## src/rtl/tdc_uart_rx.sv

```systemverilog
// tdc_uart_rx: UART receiver that assembles SYNC/HI/LO byte frames into
// 16-bit TDC measurements with a valid/ready handshake, a sticky overrun flag
// and a one-cycle stop-bit error pulse.
module tdc_uart_rx #(
   parameter int          CLKS_PER_BIT = 104,
   parameter logic [7:0]  SYNC_BYTE    = 8'hA5,
   parameter int          GAP_BITS     = 20
) (
   input  logic        clk,
   input  logic        rst_n,
   input  logic        rx,
   output logic [15:0] meas,
   output logic        meas_valid,
   input  logic        meas_ready,
   output logic        frame_err,
   output logic        overrun
);

   // Bit engine states
   localparam logic [1:0] ENG_IDLE  = 2'd0;
   localparam logic [1:0] ENG_START = 2'd1;
   localparam logic [1:0] ENG_DATA  = 2'd2;
   localparam logic [1:0] ENG_STOP  = 2'd3;

   // Frame assembler states
   localparam logic [1:0] ASM_HUNT = 2'd0;
   localparam logic [1:0] ASM_HI   = 2'd1;
   localparam logic [1:0] ASM_LO   = 2'd2;

   localparam int TW = $clog2(CLKS_PER_BIT);
   localparam logic [TW-1:0] BIT_LAST  = TW'(CLKS_PER_BIT - 1);
   localparam logic [TW-1:0] HALF_LAST = TW'(CLKS_PER_BIT / 2 - 1);
   localparam logic [TW-1:0] TIMER_MAX = '1;

   // Gap counter must be able to represent one count beyond the limit
   localparam int GAP_LIMIT = GAP_BITS * CLKS_PER_BIT;
   localparam int GW = $clog2(GAP_LIMIT + 2);
   localparam logic [GW-1:0] GAP_SAT = GW'(GAP_LIMIT + 1);

   logic          rx_s1_q, rx_s2_q;
   logic          rx_sync;
   logic [1:0]    eng_q, eng_d;
   logic [TW-1:0] timer_q, timer_d, timer_inc;
   logic [2:0]    bit_cnt_q, bit_cnt_d;
   logic [7:0]    shift_q, shift_d;
   logic          byte_stb_q, byte_stb_d;
   logic          frame_err_q, frame_err_d;
   logic [1:0]    asm_q, asm_d;
   logic [7:0]    hi_q, hi_d;
   logic [GW-1:0] gap_q, gap_d;
   logic [15:0]   meas_q, meas_d;
   logic          valid_q, valid_d;
   logic          overrun_q, overrun_d;
   logic          start_det, gap_expired, frame_done, xfer;

   assign rx_sync = rx_s2_q;

   // Two-flop synchronizer for the asynchronous line, idling high
   always_ff @(posedge clk or negedge rst_n) begin
      if (!rst_n) begin
         rx_s1_q <= 1'b1;
         rx_s2_q <= 1'b1;
      end else begin
         rx_s1_q <= rx;
         rx_s2_q <= rx_s1_q;
      end
   end

   assign timer_inc = (timer_q == TIMER_MAX) ? timer_q : timer_q + TW'(1);
   assign start_det = (eng_q == ENG_IDLE) && !rx_sync;

   // Bit engine: start validation at mid-bit, then sample once per bit period
   always_comb begin
      eng_d       = eng_q;
      timer_d     = timer_inc;
      bit_cnt_d   = bit_cnt_q;
      shift_d     = shift_q;
      byte_stb_d  = 1'b0;
      frame_err_d = 1'b0;
      case (eng_q)
         ENG_IDLE: begin
            timer_d = '0;
            if (!rx_sync) eng_d = ENG_START;
         end
         ENG_START: begin
            if (timer_q == HALF_LAST) begin
               timer_d   = '0;
               bit_cnt_d = 3'd0;
               eng_d     = rx_sync ? ENG_IDLE : ENG_DATA;
            end
         end
         ENG_DATA: begin
            if (timer_q == BIT_LAST) begin
               timer_d   = '0;
               shift_d   = {rx_sync, shift_q[7:1]};
               bit_cnt_d = bit_cnt_q + 3'd1;
               if (bit_cnt_q == 3'd7) eng_d = ENG_STOP;
            end
         end
         default: begin
            if (timer_q == BIT_LAST) begin
               timer_d     = '0;
               eng_d       = ENG_IDLE;
               byte_stb_d  = rx_sync;
               frame_err_d = !rx_sync;
            end
         end
      endcase
   end

   // Bit engine registers; the received byte stays in shift_q while the strobe is high
   always_ff @(posedge clk or negedge rst_n) begin
      if (!rst_n) begin
         eng_q       <= ENG_IDLE;
         timer_q     <= '0;
         bit_cnt_q   <= 3'd0;
         shift_q     <= 8'h00;
         byte_stb_q  <= 1'b0;
         frame_err_q <= 1'b0;
      end else begin
         eng_q       <= eng_d;
         timer_q     <= timer_d;
         bit_cnt_q   <= bit_cnt_d;
         shift_q     <= shift_d;
         byte_stb_q  <= byte_stb_d;
         frame_err_q <= frame_err_d;
      end
   end

   assign gap_expired = (gap_q == GAP_SAT);
   assign xfer        = valid_q && meas_ready;

   // Frame assembler, inter-byte gap timeout and measurement handshake
   always_comb begin
      asm_d      = asm_q;
      hi_d       = hi_q;
      gap_d      = gap_q;
      meas_d     = meas_q;
      valid_d    = valid_q;
      overrun_d  = overrun_q;
      frame_done = 1'b0;

      if (asm_q == ASM_HUNT || byte_stb_q)
         gap_d = '0;
      else if (eng_q == ENG_IDLE && !gap_expired)
         gap_d = gap_q + GW'(1);

      if (frame_err_q && asm_q != ASM_HUNT) begin
         asm_d = ASM_HUNT;
      end else if (start_det && gap_expired && asm_q != ASM_HUNT) begin
         asm_d = ASM_HUNT;
      end else if (byte_stb_q) begin
         case (asm_q)
            ASM_HUNT: if (shift_q == SYNC_BYTE) asm_d = ASM_HI;
            ASM_HI: begin
               hi_d  = shift_q;
               asm_d = ASM_LO;
            end
            default: begin
               frame_done = 1'b1;
               asm_d      = ASM_HUNT;
            end
         endcase
      end

      if (frame_done) begin
         if (!valid_q || meas_ready) begin
            meas_d  = {hi_q, shift_q};
            valid_d = 1'b1;
         end else begin
            overrun_d = 1'b1;
         end
      end else if (xfer) begin
         valid_d = 1'b0;
      end
   end

   // Assembler and output registers
   always_ff @(posedge clk or negedge rst_n) begin
      if (!rst_n) begin
         asm_q     <= ASM_HUNT;
         hi_q      <= 8'h00;
         gap_q     <= '0;
         meas_q    <= 16'h0000;
         valid_q   <= 1'b0;
         overrun_q <= 1'b0;
      end else begin
         asm_q     <= asm_d;
         hi_q      <= hi_d;
         gap_q     <= gap_d;
         meas_q    <= meas_d;
         valid_q   <= valid_d;
         overrun_q <= overrun_d;
      end
   end

   assign meas       = meas_q;
   assign meas_valid = valid_q;
   assign frame_err  = frame_err_q;
   assign overrun    = overrun_q;

endmodule
```

## config.mk

```make
export PLATFORM = ihp-sg13g2
export DESIGN_NAME = tdc_uart_rx
export DESIGN_NICKNAME = d
export VERILOG_FILES = /design/src/rtl/tdc_uart_rx.sv
export SDC_FILE = /design/constraint.sdc
export NUM_CORES = 1
export LEC_CHECK = 0
export ABC_AREA = 1
export BUFFER_PORTS_ARGS = -buffer_cell sg13g2_buf_2
export CORE_UTILIZATION = 25
export DETAILED_ROUTE_END_ITERATION = 10
export SLEW_MARGIN = 15
export SYNTH_ARGS = -nofsm -noshare
export SYNTH_HDL_FRONTEND = slang
export SYNTH_SLANG_ARGS = --single-unit
```

## constraint.sdc

```tcl
create_clock -name clk -period 1.5 [get_ports clk]
set_input_delay 0.075 -clock clk [delete_from_list [all_inputs] [get_ports clk]]
set_output_delay 0.075 -clock clk [all_outputs]
set_load 0.1 [all_outputs]
```

## ihp-sg13g2_excerpts/config.mk

```make
# Some lines of ihp-sg13g2/config.mk
# The design's config.mk overrides what is set with ?=.
export DONT_USE_CELLS += \
sg13g2_lgcp_1 \
sg13g2_sighold \
sg13g2_slgcp_1 \
sg13g2_dfrbp_2
export IO_PLACER_V ?= Metal2
export IO_PLACER_H ?= Metal3
export MIN_ROUTING_LAYER    ?= Metal2
export MAX_ROUTING_LAYER    ?= Metal5
```

## ihp-sg13g2_excerpts/tech.lef

```lef
# Some lines of ihp-sg13g2/lef/sg13g2_tech.lef
LAYER Metal2
  TYPE ROUTING ;
  DIRECTION VERTICAL ;
  PITCH 0.48 ;
  WIDTH 0.20 ;
END Metal2
LAYER Metal3
  TYPE ROUTING ;
  DIRECTION HORIZONTAL ;
  PITCH 0.42 ;
  WIDTH 0.20 ;
END Metal3
LAYER Metal4
  TYPE ROUTING ;
  DIRECTION VERTICAL ;
  PITCH 0.48 ;
  WIDTH 0.20 ;
END Metal4
LAYER Metal5
  TYPE ROUTING ;
  DIRECTION HORIZONTAL ;
  PITCH 0.42 ;
  WIDTH 0.20 ;
END Metal5
# Some lines of ihp-sg13g2/lef/sg13g2_stdcell.lef
SITE CoreSite
  CLASS CORE ;
  SIZE 0.48 BY 3.78 ;
END CoreSite
```

## ihp-sg13g2_excerpts/setRC.tcl

```tcl
# Some lines of ihp-sg13g2/setRC.tcl
# kohm/um and pF/um, for estimates until the routed wires are extracted.
set_layer_rc -layer Metal2 -resistance 2.53519E-03 -capacitance 1.69121E-04
set_layer_rc -layer Metal3 -resistance 1.54329E-03 -capacitance 1.82832E-04
set_layer_rc -layer Metal4 -resistance 6.31424E-04 -capacitance 1.66454E-04
set_layer_rc -layer Metal5 -resistance 6.84051E-04 -capacitance 8.57431E-05
set_wire_rc -signal -resistance 2.07259E-03 -capacitance 1.73072E-04
set_wire_rc -clock -resistance 2.48603E-03 -capacitance 1.44812E-04
```

## ihp-sg13g2_excerpts/cells.lib

```liberty
/* An excerpt, not the whole library; the values are those that the flow read. Cells: for some kinds
   of gate, the type with the most total area after synthesis (run 1). Some cells of the worst setup
   path after synthesis (run 1) are included. Some of that path's arcs have their delay table, in
   full. Where several tables fit an arc's edges, the slowest sets its delay; tables that set no
   delay on this path are left out. Other cells, attributes and tables are omitted. */
/* ihp-sg13g2/lib/sg13g2_stdcell_typ_1p20V_25C.lib */
library (sg13g2_stdcell_typ_1p20V_25C) {
  delay_model : table_lookup;
  capacitive_load_unit (1,pf);
  leakage_power_unit : "1pW";
  time_unit : "1ns";
  voltage_unit : "1V";
  nom_temperature : 25;
  nom_voltage : 1.2;
  operating_conditions (sg13g2_stdcell_typ_1p20V_25C) {
    process : 1;
    temperature : 25;
    voltage : 1.2;
  }
  lu_table_template (TIMING_DELAY_7x7ds1) {
    variable_1 : input_net_transition;
    variable_2 : total_output_net_capacitance;
  }
  cell (sg13g2_dfrbpq_1) {
    area : 48.9888;
    cell_leakage_power : 510.516;
    pin (Q) {
      direction : "output";
      function : "IQ";
      max_capacitance : 0.3;
    }
    pin (CLK) {
      direction : "input";
      capacitance : 0.00276968;
    }
    pin (D) {
      direction : "input";
      capacitance : 0.00141962;
    }
    pin (RESET_B) {
      direction : "input";
      capacitance : 0.00508666;
    }
    ff (IQ,IQN) {
      clear : "RESET_B'";
      clocked_on : "CLK";
      next_state : "D";
    }
  }
  cell (sg13g2_nand2_1) {
    area : 7.2576;
    cell_leakage_power : 81.2456;
    pin (Y) {
      direction : "output";
      function : "!(A*B)";
      max_capacitance : 0.3;
      timing () {
        related_pin : "A";
        timing_sense : negative_unate;
        timing_type : combinational;
        cell_fall (TIMING_DELAY_7x7ds1) {
          index_1 ("0.0186, 0.0966, 0.174, 0.3294, 0.6408, 1.263, 2.5074");
          index_2 ("0.001, 0.0234, 0.039, 0.0648, 0.108, 0.18, 0.3");
          values ( \
            "0.0301493, 0.124142, 0.187883, 0.29313, 0.469409, 0.762919, 1.25192", \
            "0.0529312, 0.165599, 0.230177, 0.335584, 0.511926, 0.805905, 1.2946", \
            "0.0657727, 0.201198, 0.27019, 0.377409, 0.55381, 0.84744, 1.33675", \
            "0.083334, 0.257155, 0.338092, 0.455491, 0.636576, 0.930417, 1.41947", \
            "0.108238, 0.339725, 0.442995, 0.58445, 0.789091, 1.09727, 1.58804", \
            "0.142924, 0.458353, 0.594399, 0.778627, 1.03151, 1.38982, 1.91688", \
            "0.191579, 0.617376, 0.80621, 1.05328, 1.38733, 1.84044, 2.47157" \
          );
        }
      }
    }
    pin (A) {
      direction : "input";
      capacitance : 0.00288593;
    }
    pin (B) {
      direction : "input";
      capacitance : 0.00297812;
    }
  }
  cell (sg13g2_o21ai_1) {
    area : 9.072;
    cell_leakage_power : 126.64;
    pin (Y) {
      direction : "output";
      function : "!((A1+A2)*B1)";
      max_capacitance : 0.3;
      timing () {
        related_pin : "B1";
        timing_sense : negative_unate;
        timing_type : combinational;
        when : "(!A1 * A2)";
        cell_rise (TIMING_DELAY_7x7ds1) {
          index_1 ("0.0186, 0.0966, 0.174, 0.3294, 0.6408, 1.263, 2.5074");
          index_2 ("0.001, 0.0234, 0.039, 0.0648, 0.108, 0.18, 0.3");
          values ( \
            "0.0262113, 0.103863, 0.156151, 0.242507, 0.386914, 0.627693, 1.0289", \
            "0.049992, 0.147256, 0.200681, 0.287231, 0.43188, 0.672791, 1.0747", \
            "0.0625123, 0.18345, 0.241251, 0.329751, 0.474512, 0.715363, 1.11694", \
            "0.0802571, 0.241576, 0.311932, 0.411152, 0.56194, 0.803997, 1.20556", \
            "0.103777, 0.328262, 0.421662, 0.547293, 0.722422, 0.979961, 1.38616", \
            "0.13537, 0.446501, 0.576663, 0.744918, 0.972709, 1.28196, 1.72688", \
            "0.176977, 0.604649, 0.788552, 1.02673, 1.33513, 1.7471, 2.29607" \
          );
        }
      }
    }
    pin (A1) {
      direction : "input";
      capacitance : 0.00337155;
    }
    pin (A2) {
      direction : "input";
      capacitance : 0.0033406;
    }
    pin (B1) {
      direction : "input";
      capacitance : 0.00320963;
    }
  }
}
```

* After elaboration in Yosys (flattened, before gate mapping)
Cells that the tools add are included.
** Operators by class
- Multiplexer cells :: 32
- Bitwise operators :: 3
- Equality and inequality tests :: 15
- $add $sub $neg :: 3
- Reduce and logical (&&, ||, !) cells :: 29
** Operators by type and width (count)
- 2-to-1 mux 12 bit :: 2
- 2-to-1 mux 7 bit :: 3
- 2-to-1 mux 2 bit :: 10
- equality test 7 bit, second input constant :: 2
- case mux 7 bit (2 select lines) :: 1
- adder 12 x 1 -> 12 bit, second input constant :: 1
- equality test 12 bit, second input constant :: 1
- 2-to-1 mux 1 bit :: 11
- AND reduction 2 bit :: 5
- equality test 8 bit, second input constant :: 1
- inequality test 2 bit, second input constant :: 4
- nonzero test 2 bit :: 4
- adder 7 x 1 -> 7 bit, second input constant :: 1
- equality test 7 x 6 -> 1 bit, second input constant :: 1
- logical AND 1 bit :: 6
- 2-to-1 mux 3 bit :: 2
- case mux 2 bit (3 select lines) :: 1
- case mux 3 bit (2 select lines) :: 1
- nonzero test 3 bit :: 2
- AND reduction 5 bit :: 1
- equality test 2 x 1 -> 1 bit, second input constant :: 2
- zero test 2 bit :: 2
- inequality test 4 x 1 -> 1 bit, second input constant :: 1
- case mux 2 bit (2 select lines) :: 1
- 11 further kinds :: 16
** Word-level totals
- Logic and storage cells :: 96
- Output and inout port bits :: 19
- Register bits after elaboration :: 64
- Input bits :: 4

* Logic depth before layout (Yosys ltp)
Gate-level depths: netlist (run 1).
- Depth in word-level cells :: 8
- Depth in mapped cells :: 10
- Gate-level depth less buffers :: 9

* Worst setup path before layout (run 1)
OpenSTA, ideal clock, no wires.
- Kind :: register to register
- Start point :: register valid_q (netlist: meas_valid)
- End point :: register meas_q[12] (netlist: meas[12])
- Clock period less this slack :: 1.093 ns
- Setup time :: 0.126 ns
- Path buffers :: 2
- Data required time :: 1.374 ns
- Slack :: 0.407 ns
- Data arrival time :: 0.967 ns
- Stages on the path, launching flop included :: 9
- Path through :: dfrbpq_1 inv_1 nor2_1 inv_1 nand4_1 buf_8 buf_8 nand2_1 o21ai_1
** Between the ends
- Word-level cells in the longest chain between the ends :: 3
** RTL lines
- start, declared :: line 52 : logic valid_q, valid_d;
- start signal, assigned :: line 192 : valid_q <= valid_d;
- zero test 1 bit :: line 167 : if (!valid_q || meas_ready) begin
- logical OR 1 bit :: line 167
- AND reduction 2 bit (no source line)
- end signal, assigned :: line 191 : meas_q <= meas_d;
- end, declared :: line 51 : logic [15:0] meas_q, meas_d;
No other way between the ends.
A chain may end at the register's enable or synchronous reset.

* Worst setup path after layout (run 1)
- Start point :: register eng_q[1]
- End point :: register meas_q[8] (netlist: meas[8])
** Between the ends
- Word-level cells in the longest chain between the ends :: 7
** RTL lines
- start, declared :: line 42 : logic [1:0] eng_q, eng_d;
- start signal, assigned :: line 121 : eng_q <= eng_d;
- zero test 2 bit :: line 70 : assign start_det = (eng_q == ENG_IDLE) && !rx_sync;
- logical AND 1 bit :: line 70
- logical AND 1 bit (2 in a row) :: line 150 : end else if (start_det && gap_expired && asm_q != ASM_HUNT) begin
- 2-to-1 mux 1 bit :: line 150
- 2-to-1 mux 1 bit :: line 148 : if (frame_err_q && asm_q != ASM_HUNT) begin
- AND reduction 2 bit (no source line)
No other way between the ends.

* Cells and area after synthesis (run 1), for the excerpt's cell types
** Instances and area
- dfrbpq_1 :: count 64, area 3135.3 um^2
- nand2_1 :: count 57, area 413.7 um^2
- o21ai_1 :: count 37, area 335.7 um^2
- types not in the excerpt (21) :: count 156, area 1366.2 um^2
- all cells :: count 314, area 5250.8 um^2

* Slew, load and delay along the worst setup path after synthesis (run 1)
OpenSTA, ideal clock, no wires.
** Launch
- Kind :: register to register
- Launch clock arrival :: 0.0000 ns
** Arcs
- dfrbpq_1 :: pins CLK -> Q, edge in and out rise -> rise, input transition 0.0000 ns, output load 0.1029 pF, arc delay 0.4332 ns
- inv_1 :: pins A -> Y, edge in and out rise -> fall, input transition 0.4219 ns, output load 0.0028 pF, arc delay 0.0823 ns
- nor2_1 :: pins B -> Y, edge in and out fall -> rise, input transition 0.0696 ns, output load 0.0060 pF, arc delay 0.0819 ns
- inv_1 :: pins A -> Y, edge in and out rise -> fall, input transition 0.0765 ns, output load 0.0057 pF, arc delay 0.0497 ns
- nand4_1 :: pins D -> Y, edge in and out fall -> rise, input transition 0.0348 ns, output load 0.0087 pF, arc delay 0.0646 ns
- buf_8 :: pins A -> X, edge in and out rise -> rise, input transition 0.0630 ns, output load 0.0349 pF, arc delay 0.0908 ns
- buf_8 :: pins A -> X, edge in and out rise -> rise, input transition 0.0326 ns, output load 0.0335 pF, arc delay 0.0754 ns
- nand2_1 :: pins A -> Y, edge in and out rise -> fall, input transition 0.0306 ns, output load 0.0031 pF, arc delay 0.0428 ns
- o21ai_1 :: pins B1 -> Y, edge in and out fall -> rise, input transition 0.0785 ns, output load 0.0014 pF, arc delay 0.0462 ns
** At the end point
- Data arrival time :: 0.9669 ns
- Data required time :: 1.3737 ns
- Slack :: 0.4068 ns

==> impl_metrics.csv, run 1 <==
group,metric,value,unit
outcome,outcome,"finished with violations",
outcome,violations,"fanout limit",
final_layout,drive_gt1_frac,0.168,
timing,finalMaxSlewViolations,0,
timing,grt_setup_unrepaired,"false",
timing,period_minus_slack,1.27,ns
routing,wl_per_cell,21.2,um
cts,cts_setup_buffers,0,
timing,fin_skew,0.00770,ns
setup_path,crit-reg2reg-launch,"eng_q[1]$_DFFE_PN0P_",
die,dieArea,32400,um2
synth,yosys-top-cells-count,"64 x dfrbpq_1, 57 x nand2_1, 49 x inv_1",
routing,detailedRoute.firstIterationViolations,141,
final_layout,nets,376,
setup_path,rr_endpoint,"meas[8]$_DFFE_PN0P_",
die,rows,37,
final_layout,fin_area,6250,um2
pwr,p_leak,910,nW
synth,synth_cell_types,24,
synth,syn_inst,314,
setup_path,critical_path_class,"reg -> reg",
placement,place_area,5480,um2
timing,relSlewSlack,0.872,
synth,synth_top_area_frac,0.597,
setup_path,cp.arrival,1.43,ns
cts,root_buffer,"buf_8",
routing,dr.pass1.iters,4,
synth,ys_seq_area_frac,0.597,
synth,synth_area,5250,um2
timing,worst_slew_pin_slew,0.321,ns
die,core-area,20200,um2
grt,grt_use_metal3,0.0569,
cts,cts_buffers,17,
placement,io_buffers,22,
cts,clock_path_buffers,2,
synth,ys_top_cells_by_area,"dfrbpq_1 60%, nand2_1 7.9%, o21ai_1 6.4%",
cts,htreeDepth,4,
timing,finalSetupTns,0,ns
cts,hold_buffers,1,
cts,cts.sinks,64,
run,cap_violations,0,
synth,synth-main-ff-cell,"dfrbpq_1",
cts,clock_latency,0.29,ns
placement,dp_hpwl,5.94,mm
synth,yosysMostFrequentCell,"dfrbpq_1",
die,ioPinCount,23,
final_layout,syn_to_final_growth,19.0,%
final_layout,antenna_cells,0,
setup_path,crit_chain,"nor2_2 -> inv_1 -> nor2_1 -> nand2_1 -> nand4_1 -> buf_1 -> buf_1 -> nand2_1 -> o21ai_1",
placement,gp_congestion,0.444,
grt,grt_max_degree,17,
die,well_tap_count,0,
routing,drcViolationCount,0,
die,die_x,180,um
timing,final-setup-viol-count,0,
grt,grt_usage,0.0356,
timing,max_clock_freq,787,MHz
die,start_util,0.260,
hold_path,min_path_type,"in -> async",
synth,yosys_warnings,1,
synth,ys_seq_elements,64,
pwr,powerDensity,778,nW/um2
synth,avgSynthCellArea,16.7,um2
setup_path,end_kind,"flip-flop",
grt,grt_busiest_layer,"Metal2",
synth,synth_top_cell_by_area,"dfrbpq_1",
routing,vias_per_cell,5.90,
grt,use_metal2,0.0886,
synth,synth_nets,318,
setup_path,r2r_cells,9,
die,die_h,180,um
routing,postRouteAntennaNets,0,
setup_path,reg2reg_slack,0.23,ns
grt,overflow,0,
cts,cts_tree,"built",
setup_path,crit_path_max_fanout,8,
timing,fanout_violations,1,
setup_path,cp_slowest_stage_delay,0.24,ns
grt,antenna_found_initial,0,
setup_path,worstPathRequired,1.66,ns
setup_path,cpMaxStageDelayCell,"dfrbpq_1",
timing,final-hold-violation-count,0,
grt,grt_pass1_wl,13.2,mm
routing,wl,7.86,mm
routing,dr_total_vias,2182,
grt,grt_pass1_vias,2264,
timing,period_share,0.847,
cts,cts_resized,0,
cts,clkTransAtPathRegs,0.03,ns
pwr,peakVddDrop,14.4,mV
grt,grtUsagemetal4,0,
setup_path,critPathLaunchType,"flip-flop",
[sequential cells by signal, indices dropped and copies added (netlist names)]
| name | flops |
|---|---|
| frame_err | 1 |
| meas_valid | 1 |
| meas | 16 |
| byte_stb_q | 1 |
| overrun | 1 |
| shift_q | 8 |
| eng_q | 2 |
| hi_q | 8 |
| gap_q | 12 |
| timer_q | 7 |
| asm_q | 2 |
| rx_s2_q | 1 |
| bit_cnt_q | 3 |
| rx_s1_q | 1 |
[worst max-delay path, delay by kind of cell, from the launching register on]
family	cells	cell delay, ns
simple gates	5	0.43
buf+inv	3	0.43
flops	1	0.24
compound gates	1	0.05
[power breakdown]
part	internal [mW]	switching (mW)
clock network	1.59	0.583
registers	2.40	0.0450
logic	0.0810	0.161
total	4.07	0.789
[worst max path at each step]
stage,start,end,slack [ns],cells after the start
floorplan,meas_valid$_DFFE_PN0P_,meas[12]$_DFFE_PN0P_,0.41,8
global placement,gap_q[5]$_DFFE_PN0P_,meas[6]$_DFFE_PN0P_,0.26,10
detailed placement,eng_q[1]$_DFFE_PN0P_,meas[8]$_DFFE_PN0P_,0.23,9
CTS,eng_q[1]$_DFFE_PN0P_,meas[6]$_DFFE_PN0P_,0.22,9
global route,gap_q[0]$_DFFE_PN0P_,meas[6]$_DFFE_PN0P_,0.04,10
finish,eng_q[1]$_DFFE_PN0P_,meas[8]$_DFFE_PN0P_,0.23,9
[final cells by class]
class	count	area, um2
multi-input cells	192	1690
inverters	51	281
repair buffers	46	386
flip-flops and latches	64	3140
fillers	1311	14000
clock buffers	17	749
[per-layer routing]
layer,vias up,routed length [um]
Metal1,1175,-
Metal2,995,4300
Metal3,12,3510
Metal4,0,50
Metal5,-,0
[cells in the final DEF (no fill, tap or decap)]
master,n
nand3_1,14
xnor2_1,5
nor3_1,6
nand4_1,2
a221oi_1,1
buf_1,21
a21oi_2,1
nor2b_1,1
buf_2,24
dfrbpq_1,64
a22oi_1,1
nor4_1,2
nor2b_2,2
nand2b_1,2
dlygate4sd3_1,1
nor3_2,2
nor2_1,21
o21ai_1,37
buf_8,1
nand2_1,57
a21oi_1,24
inv_1,49
nor2_2,5
inv_2,2
nand2_2,9
buf_16,16
[cells by family (layout without fill, tap and decap cells)]
family | count (synthesis) | after routing | synth area share
simple gates | 123 | 123 | 0.196
flops | 64 | 64 | 0.597
xor+xnor | 5 | 5 | 0.0138
buf+inv | 58 | 114 | 0.0802
compound gates | 64 | 64 | 0.113
[through the flow]
stage	util	setup slack [ns]	power [mW]	cells	hold WS, ns
6_report	0.309	0.230	4.86	370	0.00960
4_1_cts	0.309	0.222	4.89	370	0.0115
3_3_place_gp	0.271	0.262	2.69	352	0.186
2_1_floorplan	-	0.407	2.61	314	0.126
5_1_grt	0.309	0.0370	5.00	370	0.0137
3_5_place_dp	0.271	0.232	2.70	352	0.191
Power figures use the tool's default switching activity.
==> run 2: changes to the inputs <==
Clock period 1.5 ns to 1.1 ns, I/O delays scaled along.
==> run 2 against run 1 <==
Against the previous run:
- the flow finishes with violations (fanout limit, setup timing)
- utilization is 2.8 points higher
- clock skew shrank 0.00089 ns
- sequential power is 36% higher
- cell count is 12% higher
- die area stayed put
- highest routed layer unchanged
==> impl_metrics.csv, run 2 (same netlist as run 1, synthesis figures left out) <==
group,metric,value,unit
final_layout,antenna_cells,0,
final_layout,final_cell_mix,"59 x dfrbpq_1, 55 x nand2_1, 48 x inv_1, 48 x buf_1, 37 x o21ai_1",
grt,grt_pass1_vias,2387,
pwr,powerDensity,993,nW/um2
outcome,outcome,"finished with violations",
placement,io_buffers,22,
grt,grt_pass1_wl,14.0,mm
routing,wl,8.90,mm
setup_path,crit_path_max_fanout,3,
routing,wl_metal4,113,um
routing,drcViolationCount,0,
setup_path,worstPathRequired,1.27,ns
timing,holdWs,0.108,ns
routing,postRouteAntennaNets,0,
final_layout,syn_to_final_growth,29.6,%
timing,max_clock_freq,894,MHz
die,die_h,180,um
timing,period_minus_slack,1.12,ns
run,cap_violations,0,
timing,final-hold-violation-count,0,
timing,fin_skew,0.00680,ns
setup_path,critical_path_class,"reg -> reg",
die,well_tap_count,0,
die,ioPinCount,23,
setup_path,end_kind,"flip-flop",
pwr,peakVddDrop,17.4,mV
timing,relSlewSlack,0.908,
placement,place_area,5650,um2
routing,highest-signal-layer,"Metal4",
final_layout,largest_reg_flops,16,
cts,root_buffer,"buf_8",
timing,finalMaxSlewViolations,0,
cts,clock_latency,0.29,ns
final_layout,drive_gt1_frac,0.223,
die,rows,37,
die,dieArea,32400,um2
timing,fanout_violations,1,
die,die_x,180,um
outcome,violations,"fanout limit, setup timing",
timing,finalSetupTns,-0.0377,ns
routing,dr_total_vias,2351,
cts,clkTransAtPathRegs,0.03,ns
grt,antenna_found_initial,0,
routing,vias_per_cell,5.69,
routing,routed-wl-metal3,3.70,mm
routing,dr.pass1.iters,4,
routing,detailedRoute.firstIterationViolations,96,
placement,gp_congestion,0.446,
grt,grt_max_degree,17,
cts,cts_tree,"built",
die,core-area,20200,um2
placement,place_ws,-0.00929,ns
setup_path,cp.arrival,1.29,ns
timing,period_share,1.02,
final_layout,nets,419,
placement,dp_hpwl,6.24,mm
cts,cts.sinks,64,
routing,wl_metal2,5.08,mm
routing,wl_per_cell,21.5,um
grt,overflow,0,
final_layout,fin_area,6810,um2
grt,grt_usage,0.0385,
timing,setup_ws,-0.0191,ns
cts,clock_path_buffers,2,
hold_path,min_path_type,"in -> async",
pwr,p_leak,884,nW
timing,grt_setup_unrepaired,"true",
final_layout,final_common_cell,"dfrbpq_1",
cts,cts_buffers,17,
timing,final-setup-viol-count,3,
setup_path,critPathLaunchType,"flip-flop",
die,start_util,0.260,
cts,htreeDepth,4,
timing,worst_slew_pin_slew,0.231,ns
==> run 2: cell count changes in the layout (fill, tap and decap cells not counted), moves of 2 or more <==
| cell | delta |
|---|---|
| nand2_2 | +2 |
| nor2_1 | -3 |
| buf_8 | +10 |
| nor3_1 | -3 |
| nor2_2 | +3 |
| nor3_2 | +3 |
| dfrbpq_2 | +5 |
| buf_2 | +4 |
| buf_1 | +27 |
| nand2_1 | -2 |
| dfrbpq_1 | -5 |
==> run 2: layout make-up <==
class | count | area [um2]
Fill cell | 1293 | 13400
Inverter | 51 | 283
Sequential cell | 64 | 3140
Timing Repair Buffer | 89 | 885
Multi-Input combinational cell | 192 | 1750
Clock buffer | 17 | 749
==> run 2: power breakdown <==
group,total [mW],switching [mW],internal (mW)
Clock,2.97,0.803,2.17
Sequential,3.31,0.0360,3.27
Combinational,0.478,0.276,0.202
==> run 2: final timing paths <==
check                                           from                    end  slack (ns)  cells past startpoint
worst max register to register  gap_q[2]$_DFFE_PN0P_  gap_q[11]$_DFFE_PN0P_       -0.02                      7
max in group asynchronous                      rst_n   timer_q[0]$_DFF_PN0_        0.72                      3
worst max-delay path            gap_q[2]$_DFFE_PN0P_  gap_q[11]$_DFFE_PN0P_       -0.02                      7
worst min-delay path                           rst_n   eng_q[0]$_DFFE_PN0P_        0.11                      2
min in group clk                   rx_s1_q$_DFF_PN1_      rx_s2_q$_DFF_PN1_        0.20                      0
worst min register to register     rx_s1_q$_DFF_PN1_      rx_s2_q$_DFF_PN1_        0.20                      0
==> run 2: metrics by stage <==
step | util | std cells | power [mW]
finish | 0.337 | 413 | 6.76
global route | 0.337 | 413 | 6.96
CTS | 0.319 | 389 | 6.72
detailed placement | 0.280 | 370 | 3.72
global placement | 0.280 | 370 | 3.71
floorplan | - | 314 | 3.56
==> run 2: routing by layer <==
metal	vias up	global-route usage
Metal2	1060	0.0951
Metal4	0	0
Metal1	1264	-
Metal5	-	0
Metal3	27	0.0624
==> run 2: timing repair <==
action / CTS / global route
setup endpoints to repair: 6 / 44
setup buffers: 0 / 24
hold buffers: 2 / 0
endpoints found under the hold margin: 3 / 0
resized for setup: 3 / 32
pin swaps: 0 / 14
==> run 2: critical path, cell delays in order, from the launching register on <==
cell and delay, ns:
dfrbpq_1 0.19, buf_1 0.10, nor2b_2 0.14, nand3_1 0.15, nor3_2 0.15, nand3_1 0.13, nand2_1 0.05, nor2b_2 0.09
